[config.mk]
export PLATFORM = ihp-sg13g2
export DESIGN_NAME = fetch_pc_gen
export DESIGN_NICKNAME = d
export VERILOG_FILES = /design/src/rtl/fetch_pc_gen.sv
export SDC_FILE = /design/constraint.sdc
export NUM_CORES = 1
export LEC_CHECK = 0
export BUFFER_PORTS_ARGS = -buffer_cell sg13g2_buf_2
export CAP_MARGIN = 15
export CELL_PAD_IN_SITES_DETAIL_PLACEMENT = 1
export CELL_PAD_IN_SITES_GLOBAL_PLACEMENT = 1
export CORE_AREA = 30 30 219 222
export CTS_BUF_LIST = sg13g2_buf_2
export CTS_CLUSTER_SIZE = 5
export DETAILED_ROUTE_END_ITERATION = 16
export DIE_AREA = 0 0 249 252
export HOLD_SLACK_MARGIN = 0.1
export MAX_ROUTING_LAYER = Metal4
export PLACE_DENSITY = 0.72
export SLEW_MARGIN = 0
export SYNTH_ARGS = -nofsm -noshare
export SYNTH_HDL_FRONTEND = slang
export SYNTH_SLANG_ARGS = --single-unit
[constraint.sdc]
create_clock -name clk -period 6.58 [get_ports clk]
set_input_delay 1.316 -clock clk [delete_from_list [all_inputs] [get_ports clk]]
set_output_delay 1.316 -clock clk [all_outputs]
set_load 0.01 [all_outputs]
[src/rtl/fetch_pc_gen.sv]
// Fetch-stage PC generator: issues one aligned fetch per cycle and handles stalls, I-cache misses and redirects.
// Optional direct-mapped BTB prediction is enabled with `define FETCH_BTB_EN.
module fetch_pc_gen #(
    parameter int                    ADR_WIDTH    = 32,
    parameter int                    RETURN_BYTES = 4,
    parameter logic [ADR_WIDTH-1:0]  RESET_VECTOR = '0,
    parameter int                    BTB_ENTRIES  = 16
) (
    input  logic                 clk,
    input  logic                 rst,
    input  logic                 stall,
    input  logic                 redirect_valid,
    input  logic [ADR_WIDTH-1:0] redirect_adr,
    output logic [ADR_WIDTH-1:0] address,
    output logic                 req_valid,
    output logic [ADR_WIDTH-1:0] predicted_next_adr,
    output logic                 branch_jump,
    input  logic                 data_valid,
    input  logic                 cache_miss,
    input  logic [ADR_WIDTH-1:0] cache_adr_out,
    input  logic                 btb_upd_valid,
    input  logic [ADR_WIDTH-1:0] btb_upd_pc,
    input  logic [ADR_WIDTH-1:0] btb_upd_target
);

    localparam int                   OFF_W      = $clog2(RETURN_BYTES);
    localparam logic [ADR_WIDTH-1:0] STEP       = ADR_WIDTH'(RETURN_BYTES);
    localparam logic [ADR_WIDTH-1:0] ALIGN_MASK = ~(STEP - ADR_WIDTH'(1));

    typedef enum logic [1:0] {
        S_RUN,
        S_MISS,
        S_MISS_REDIR
    } state_t;

    state_t                 state_q;
    logic [ADR_WIDTH-1:0]   npc_q;
    logic [ADR_WIDTH-1:0]   address_q;
    logic                   req_valid_q;
    logic [ADR_WIDTH-1:0]   pred_q;
    logic                   branch_jump_q;

    logic [ADR_WIDTH-1:0]   seq_adr_d;
    logic [ADR_WIDTH-1:0]   pred_adr_d;
    logic [ADR_WIDTH-1:0]   redir_adr_d;
    logic                   btb_hit_d;
    logic                   refill_hit_d;

    assign seq_adr_d    = npc_q + STEP;
    assign redir_adr_d  = redirect_adr & ALIGN_MASK;
    assign refill_hit_d = data_valid && (cache_adr_out == npc_q);

`ifdef FETCH_BTB_EN
    localparam int IDX_W = $clog2(BTB_ENTRIES);
    localparam int TAG_W = ADR_WIDTH - OFF_W - IDX_W;

    logic [BTB_ENTRIES-1:0] btb_vld_q;
    logic [TAG_W-1:0]       btb_tag_q [BTB_ENTRIES];
    logic [ADR_WIDTH-1:0]   btb_tgt_q [BTB_ENTRIES];
    logic [IDX_W-1:0]       lk_idx_d;
    logic [IDX_W-1:0]       upd_idx_d;
    logic                   unused_btb_pc;

    assign lk_idx_d      = npc_q[OFF_W +: IDX_W];
    assign upd_idx_d     = btb_upd_pc[OFF_W +: IDX_W];
    assign unused_btb_pc = ^btb_upd_pc;

    always_ff @(posedge clk or posedge rst) begin
        if (rst) begin
            btb_vld_q <= '0;
        end else if (btb_upd_valid) begin
            btb_vld_q[upd_idx_d] <= 1'b1;
        end
    end

    // Tag/target storage carries no reset; the valid bits alone qualify a hit.
    always_ff @(posedge clk) begin
        if (btb_upd_valid) begin
            btb_tag_q[upd_idx_d] <= btb_upd_pc[ADR_WIDTH-1 -: TAG_W];
            btb_tgt_q[upd_idx_d] <= btb_upd_target & ALIGN_MASK;
        end
    end

    assign btb_hit_d  = btb_vld_q[lk_idx_d] &&
                        (btb_tag_q[lk_idx_d] == npc_q[ADR_WIDTH-1 -: TAG_W]);
    assign pred_adr_d = btb_hit_d ? btb_tgt_q[lk_idx_d] : seq_adr_d;
`else
    logic unused_btb;

    assign unused_btb = ^{btb_upd_valid, btb_upd_pc, btb_upd_target};
    assign btb_hit_d  = 1'b0;
    assign pred_adr_d = seq_adr_d;
`endif

    always_ff @(posedge clk or posedge rst) begin
        if (rst) begin
            state_q       <= S_RUN;
            npc_q         <= RESET_VECTOR;
            address_q     <= RESET_VECTOR;
            req_valid_q   <= 1'b0;
            pred_q        <= '0;
            branch_jump_q <= 1'b0;
        end else begin
            req_valid_q <= 1'b0;
            case (state_q)
                S_RUN: begin
                    if (redirect_valid) begin
                        npc_q <= redir_adr_d;
                    end else if (cache_miss) begin
                        // The request issued on this edge would be dropped by the blocked cache.
                        npc_q   <= cache_adr_out;
                        state_q <= S_MISS;
                    end else if (!stall) begin
                        address_q     <= npc_q;
                        req_valid_q   <= 1'b1;
                        pred_q        <= pred_adr_d;
                        branch_jump_q <= btb_hit_d;
                        npc_q         <= pred_adr_d;
                    end
                end
                S_MISS: begin
                    // A redirect coinciding with refill completion has nothing left to wait for.
                    if (redirect_valid) begin
                        npc_q   <= redir_adr_d;
                        state_q <= refill_hit_d ? S_RUN : S_MISS_REDIR;
                    end else if (refill_hit_d) begin
                        npc_q   <= pred_adr_d;
                        state_q <= S_RUN;
                    end
                end
                S_MISS_REDIR: begin
                    if (redirect_valid) begin
                        npc_q <= redir_adr_d;
                    end
                    if (data_valid) begin
                        state_q <= S_RUN;
                    end
                end
                default: state_q <= S_RUN;
            endcase
        end
    end

    assign address            = address_q;
    assign req_valid          = req_valid_q;
    assign predicted_next_adr = pred_q;
    assign branch_jump        = branch_jump_q;

endmodule

==> results of run 1 <==
-- state kept, by name, summed over array words and instances (netlist names) --
signal              count
npc_q                  32
state_q                 2
req_valid               1
address                32
predicted_next_adr     30
-- stage by stage --
step	utilization, %	hold WS [ns]	setup WS (ns)	instance area, sq um
after floorplan	-	0.2872	3.385	10590
after global placement	32.63	0.2721	3.350	11630
after detailed placement	32.63	0.2775	3.335	11630
after CTS	33.29	0.2976	3.754	11870
after global routing	33.29	0.3164	3.649	11870
final	33.29	0.2942	3.691	11870
-- placed cells by master, fill, tap and decap left out --
| cell | netlist | final |
|---|---|---|
| nand4_1 | 18 | 18 |
| xnor2_1 | 51 | 51 |
| nor2_1 | 7 | 7 |
| buf_2 | 13 | 149 |
| or4_2 | 1 | 1 |
| nand2b_1 | 9 | 9 |
| tielo | 1 | 1 |
| mux2_1 | 5 | 5 |
| a21o_1 | 11 | 11 |
| nor4_1 | 17 | 17 |
| nand3_1 | 8 | 8 |
| o21ai_1 | 112 | 112 |
| nand2_1 | 73 | 73 |
| and2_1 | 6 | 6 |
| or3_1 | 1 | 1 |
| nor4_2 | 2 | 2 |
| a221oi_1 | 31 | 31 |
| buf_1 | 48 | 81 |
| a21oi_1 | 4 | 4 |
| and3_1 | 11 | 11 |
| nor3_1 | 50 | 50 |
| a22oi_1 | 33 | 33 |
| and4_1 | 10 | 10 |
| or2_1 | 2 | 2 |
| inv_1 | 39 | 54 |
| nor2b_1 | 5 | 5 |
| dfrbpq_1 | 97 | 97 |
-- layer usage --
| metal | routed length [microns] | part of all wire (%) |
|---|---|---|
| Metal2 | 16700 | 52 |
| Metal3 | 14350 | 45 |
| Metal4 | 947 | 3.0 |
| Metal5 | 0 | 0 |
-- logic make-up (layout without fill, tap and decap cells) --
family / Yosys count / count (layout)
AND/OR/NAND/NOR: 220 / 220
AO/OA/AOI/OAI: 191 / 191
buffers and inverters: 116 / 284
other: 1 / 1
flip-flops: 97 / 97
XOR/XNOR: 51 / 51
multiplexers: 5 / 5
-- power breakdown --
part,total (mW),internal (mW),switching [mW]
registers,1.11,1.02,0.0924
logic,0.459,0.190,0.269
clock network,0.202,0.0577,0.143
-- worst paths after layout --
path	start	to	slack, ns
setup / recovery	cache_adr_out[30]	npc_q[25]	3.69
hold / removal	address[24]	address[24]	0.29
setup reg to reg	npc_q[26]	npc_q[25]	4.36
hold reg to reg	address[24]	address[24]	0.29
max in group asynchronous	rst	predicted_next_adr[25]	4.37
min in group asynchronous	rst	address[14]	1.26
-- final cells by class --
| class | count | area (sq um) |
|---|---|---|
| tie cells | 1 | 7.258 |
| flip-flops and latches | 97 | 4752 |
| multi-input cells | 467 | 4877 |
| clock buffers | 17 | 154.2 |
| clock inverters | 15 | 81.65 |
| fillers | 2610 | 23780 |
| repair buffers | 213 | 1785 |
| inverters | 39 | 212.3 |
-- worst max-delay path, delay by kind of cell --
kind	cells	cell delay, ns
xor+xnor	1	0.16
compound gates	2	0.18
buf+inv	3	0.51
simple gates	3	0.98
==> flow_metrics.py, run 1 <==
metrics = {
    "final_layout": {
        "layout-drive-gt1-share_pct": 17.90,
        "fin_nets": 971,
        "instances_no_fill": 849,
        "syn_to_final_growth_pct": 12.06,
        "diodes": 0,
    },
    "synth": {
        "syn_nets": 816,
        "synth_top_area_share_pct": 44.87,
        "syn_area_per_cell_sq_um": 15.55,
        "synthMuxAreaShare_pct": 0.8566,
        "synth.area.top_cells": "dfrbpq_1 45%, o21ai_1 9.6%, xnor2_1 7.0%, nand2_1 5.0%, nor3_1 4.3%",
        "synth_seq_cells": 97,
        "postSynth.topFlopCell": "dfrbpq_1",
        "synth_xor_area_share_pct": 6.990,
        "synth_area_sq_um": 10590,
        "synth_comb_area_leader": "simple AND/OR/NAND/NOR gates",
        "synthTopCellsByCount": "112 x o21ai_1, 97 x dfrbpq_1, 73 x nand2_1, 51 x xnor2_1, 50 x nor3_1",
        "ys_warn_count": 1,
        "synth.most_common_cell": "o21ai_1",
        "ys_seq_area_share_pct": 44.87,
        "synthSimpleGateAreaFrac_pct": 19.31,
        "ys_types": 29,
        "synth-compound-area-share_pct": 18.88,
        "syn_inst": 681,
        "synth_area_leader_cell": "dfrbpq_1",
    },
    "sta": {
        "setup_tns_ns": 0,
        "relSlewSlack_pct": 74.93,
        "layout_min_cycle_time_ns": 2.889,
        "setup_viol": 0,
        "rsz0062_at_grt": "no",
        "max_freq_ghz": 0.3461,
        "clock_skew_ns": 0.02427,
        "slew_viol_final": 0,
        "worst_pin_slew_ns": 0.6286,
        "hold_viol": 0,
        "finalCritPeriodShare_pct": 43.91,
        "drv_fanout": 1,
    },
    "placed_design": {
        "place_congestion": 0.6386,
        "place_hpwl_microns": 26270,
        "dp_cells": 817,
        "portBuffers": 132,
    },
    "clock_tree": {
        "cts_tree": "built",
        "cts_hold_buf": 0,
        "cts.repair.resized": 0,
        "cts_made_buffers": 17,
        "cts.sink_count": 97,
        "clkSlewWorstSetupHoldPaths_ns": 0.09,
        "cts_max_level": 4,
        "clk_latency_ns": 0.39,
        "post-cts-setup-buffers": 0,
        "clock_path_buffers": 2,
        "cts-root-buf": "buf_2",
    },
    "route": {
        "drt_iter0_drc": 311,
        "ant_nets": 0,
        "vias_per_cell": 6.667,
        "wl_microns": 32000,
        "vias": 5660,
        "drtPass1Iterations": 4,
        "drc": 0,
        "route.detailed.wl_per_inst_microns": 37.69,
    },
    "floorplanning": {
        "die_area_sq_um": 62750,
        "die_y_microns": 252,
        "io_pins": 201,
        "core_area_sq_um": 35650,
        "start_util_pct": 29.71,
        "num_rows": 50,
        "nWellTaps": 0,
        "dieWidth_microns": 249,
    },
    "worst_hold_path": {
        "min_path_cells": 2,
        "min_path_type": "reg -> reg",
    },
    "power_and_ir_drop": {
        "peakVddDrop_v": 0.004977,
        "power.density_nw_per_um2": 149.4,
        "power_mw": 1.774,
        "p_leak_nw": 1461,
    },
    "job": {
        "maxCapViolations": 0,
    },
    "global_route": {
        "overflow": 0,
        "grt_busiest_layer": "Metal2",
        "grt_use_metal2_pct": 16.51,
        "track_usage_pct": 9.143,
        "grt_pass1_wl_microns": 46470,
        "grtUsagemetal3_pct": 10.57,
        "grt_max_degree": 17,
        "grt_antenna_before_repair": 0,
        "grt_pass1_vias": 6072,
        "metal4_usage_pct": 0,
    },
    "status": {
        "outcome": "complete, but fails checks",
        "violations": "max-fanout violations",
    },
    "setup_path": {
        "endpoint_kind": "register",
        "start_kind": "input pin",
        "critPathMaxFanout": 8,
        "critical_path.max_stage_delay_ns": 0.57,
        "cp_cell_sequence": "buf_2 -> xnor2_1 -> nand3_1 -> nor4_1 -> nand4_1 -> buf_1 -> buf_1 -> a22oi_1 -> o21ai_1",
        "crit_required_ns": 6.85,
        "critPathSlowestCell": "nand4_1",
        "arrival_ns": 3.15,
        "r2r_cells": 8,
        "worst_path_most_repeated_cell": "buf_1",
        "setup.worst_path.class": "in -> reg",
    },
}
No activity file was read; power rests on OpenSTA's default activity.
==> run 2: changes to the inputs <==
- PLACE_DENSITY: 0.72 -> 0.74
- clock period: 6.58 -> 2.6 ns (I/O delays scaled with it)
==> run 2 against run 1 <==
Effect of this change: critical path type is now reg -> reg; sequential share of layout area fell by 0.11 points; the flow still finishes with violations (max-fanout violations); first-iteration DRC count grew 31%; largest cell class unchanged; combinational power rose to 2.5 times the previous value; register-to-register slack worse by 3.7 ns; highest routed layer unchanged; critical path depth fell by 2.
==> flow_metrics.py, run 2 (same netlist as run 1, synthesis figures left out) <==
metrics = {
    "clock_tree": {
        "cts-root-buf": "buf_2",
        "clk_latency_ns": 0.38,
        "clock_path_buffers": 2,
        "cts.sink_count": 97,
        "cts_hold_buf": 0,
        "cts.repair.resized": 0,
        "cts_tree": "built",
        "cts_max_level": 4,
        "clkSlewWorstSetupHoldPaths_ns": 0.09,
        "post-cts-setup-buffers": 0,
        "cts_made_buffers": 17,
    },
    "setup_path": {
        "setup.worst_path.class": "reg -> reg",
        "start_kind": "register",
        "arrival_ns": 2.20,
        "r2r_cells": 7,
        "critPathMaxFanout": 7,
        "crit_required_ns": 2.84,
        "endpoint_kind": "register",
        "r2r_end": "npc_q[30]",
        "r2r_slack_ns": 0.64,
        "r2r-start": "npc_q[2]",
    },
    "final_layout": {
        "seq_area_sq_um": 4752,
        "fin_nets": 975,
        "fillers": 2632,
        "diodes": 0,
        "syn_to_final_growth_pct": 12.37,
        "multi_input_area_sq_um": 4877,
        "mostFrequentLayoutCells": "151 x buf_2, 112 x o21ai_1, 97 x dfrbpq_1",
        "final_common_cell": "buf_2",
        "layout-drive-gt1-share_pct": 18.05,
    },
    "status": {
        "outcome": "complete, but fails checks",
        "violations": "max-fanout violations",
    },
    "worst_hold_path": {
        "min_path_type": "reg -> reg",
        "min_to": "address[24]",
        "hp-start": "address[24]",
        "min_path_cells": 2,
    },
    "power_and_ir_drop": {
        "p_leak_nw": 1455,
        "combPwrFrac_pct": 25.8,
        "p_switching_mw": 1.270,
        "sw_frac_of_total_pct": 28.34,
        "p_int_mw": 3.210,
        "sequentialPowerShare_pct": 62.9,
        "power_mw": 4.481,
        "power.density_nw_per_um2": 376.5,
        "peakVddDrop_v": 0.006467,
        "clkPwrFrac_pct": 11.3,
    },
    "sta": {
        "setup_ws_ns": 0.6428,
        "rsz0062_at_grt": "no",
        "relSlewSlack_pct": 82.64,
        "worst_pin_slew_ns": 0.4353,
        "slew_viol_final": 0,
        "layout_min_cycle_time_ns": 1.957,
        "setup_tns_ns": 0,
        "drv_fanout": 1,
        "setup_viol": 0,
        "finalCritPeriodShare_pct": 75.28,
        "max_freq_ghz": 0.5109,
        "hold_viol": 0,
        "clock_skew_ns": 0.01776,
    },
    "route": {
        "drc": 0,
        "drt_iter0_drc": 408,
        "wl_microns": 32190,
        "vias": 5670,
        "vias_per_cell": 6.647,
        "drtPass1Iterations": 4,
        "ant_nets": 0,
        "route.detailed.wl_per_inst_microns": 37.73,
    },
    "placed_design": {
        "portBuffers": 132,
        "place_hpwl_microns": 26210,
        "pre_cts_slack_ns": 0.5223,
        "place_congestion": 0.6475,
    },
    "floorplanning": {
        "dieWidth_microns": 249,
        "die_area_sq_um": 62750,
        "start_util_pct": 29.71,
        "io_pins": 201,
        "num_rows": 50,
        "die_y_microns": 252,
        "nWellTaps": 0,
        "core_area_sq_um": 35650,
    },
    "global_route": {
        "grt_antenna_before_repair": 0,
        "track_usage_pct": 9.164,
        "grt_pass1_wl_microns": 46430,
        "grt_pass1_vias": 5943,
        "grt_max_degree": 17,
        "overflow": 0,
    },
    "job": {
        "maxCapViolations": 0,
    },
}
[run 2: power by group through the flow]
stage / clock (mW) / combinational, mW / sequential (mW)
final: 0.507 / 1.16 / 2.82
after global routing: 0.587 / 1.30 / 2.86
after CTS: 0.529 / 1.19 / 2.82
after detailed placement: 0 / 1.18 / 2.87
after global placement: 0 / 1.17 / 2.86
after floorplan: 0 / 0.702 / 2.82
[run 2: per-layer routing]
metal	GRT usage, %	up-vias	routed length [microns]
Metal1	-	2828	-
Metal2	16.61	2702	17320
Metal3	10.54	140	14090
Metal4	0.006763	0	781
Metal5	-	-	0
[run 2: area by class of cell]
cell class                      instances  share of cell area (%)
Multi-Input combinational cell        467                   40.98
Clock inverter                         15                  0.6860
Inverter                               39                   1.784
Tie cell                                1                 0.06098
Sequential cell                        97                   39.92
Clock buffer                           17                   1.296
Timing Repair Buffer                  217                   15.27
[run 2: worst max-delay path by stage]
stage | startpoint | to | slack, ns | cells after the start
after global placement | cache_adr_out[22] | npc_q[26] | 0.54 | 9
after floorplan | rst | address[0] | 0.20 | 1
after CTS | npc_q[2] | npc_q[30] | 0.72 | 7
after global routing | npc_q[2] | npc_q[30] | 0.56 | 7
after detailed placement | cache_adr_out[22] | npc_q[26] | 0.52 | 9
final | npc_q[2] | npc_q[30] | 0.64 | 7
[run 2: worst max-delay path, cell delays in order, from the launching register on]
cell and delay [ns]:
dfrbpq_1 0.29, buf_1 0.21, nand3_1 0.21, or4_2 0.38, nor4_1 0.39, and3_1 0.21, a221oi_1 0.04, o21ai_1 0.10
[run 2: stage by stage]
stage	hold WS [ns]	std cells	util, %	cell area, sq um
floorplan	0.2872	681	-	10590
global placement	0.2735	821	32.72	11670
detailed placement	0.2764	821	32.72	11670
CTS	0.2872	853	33.38	11900
global route	0.2483	853	33.38	11900
finish	0.2950	853	33.38	11900
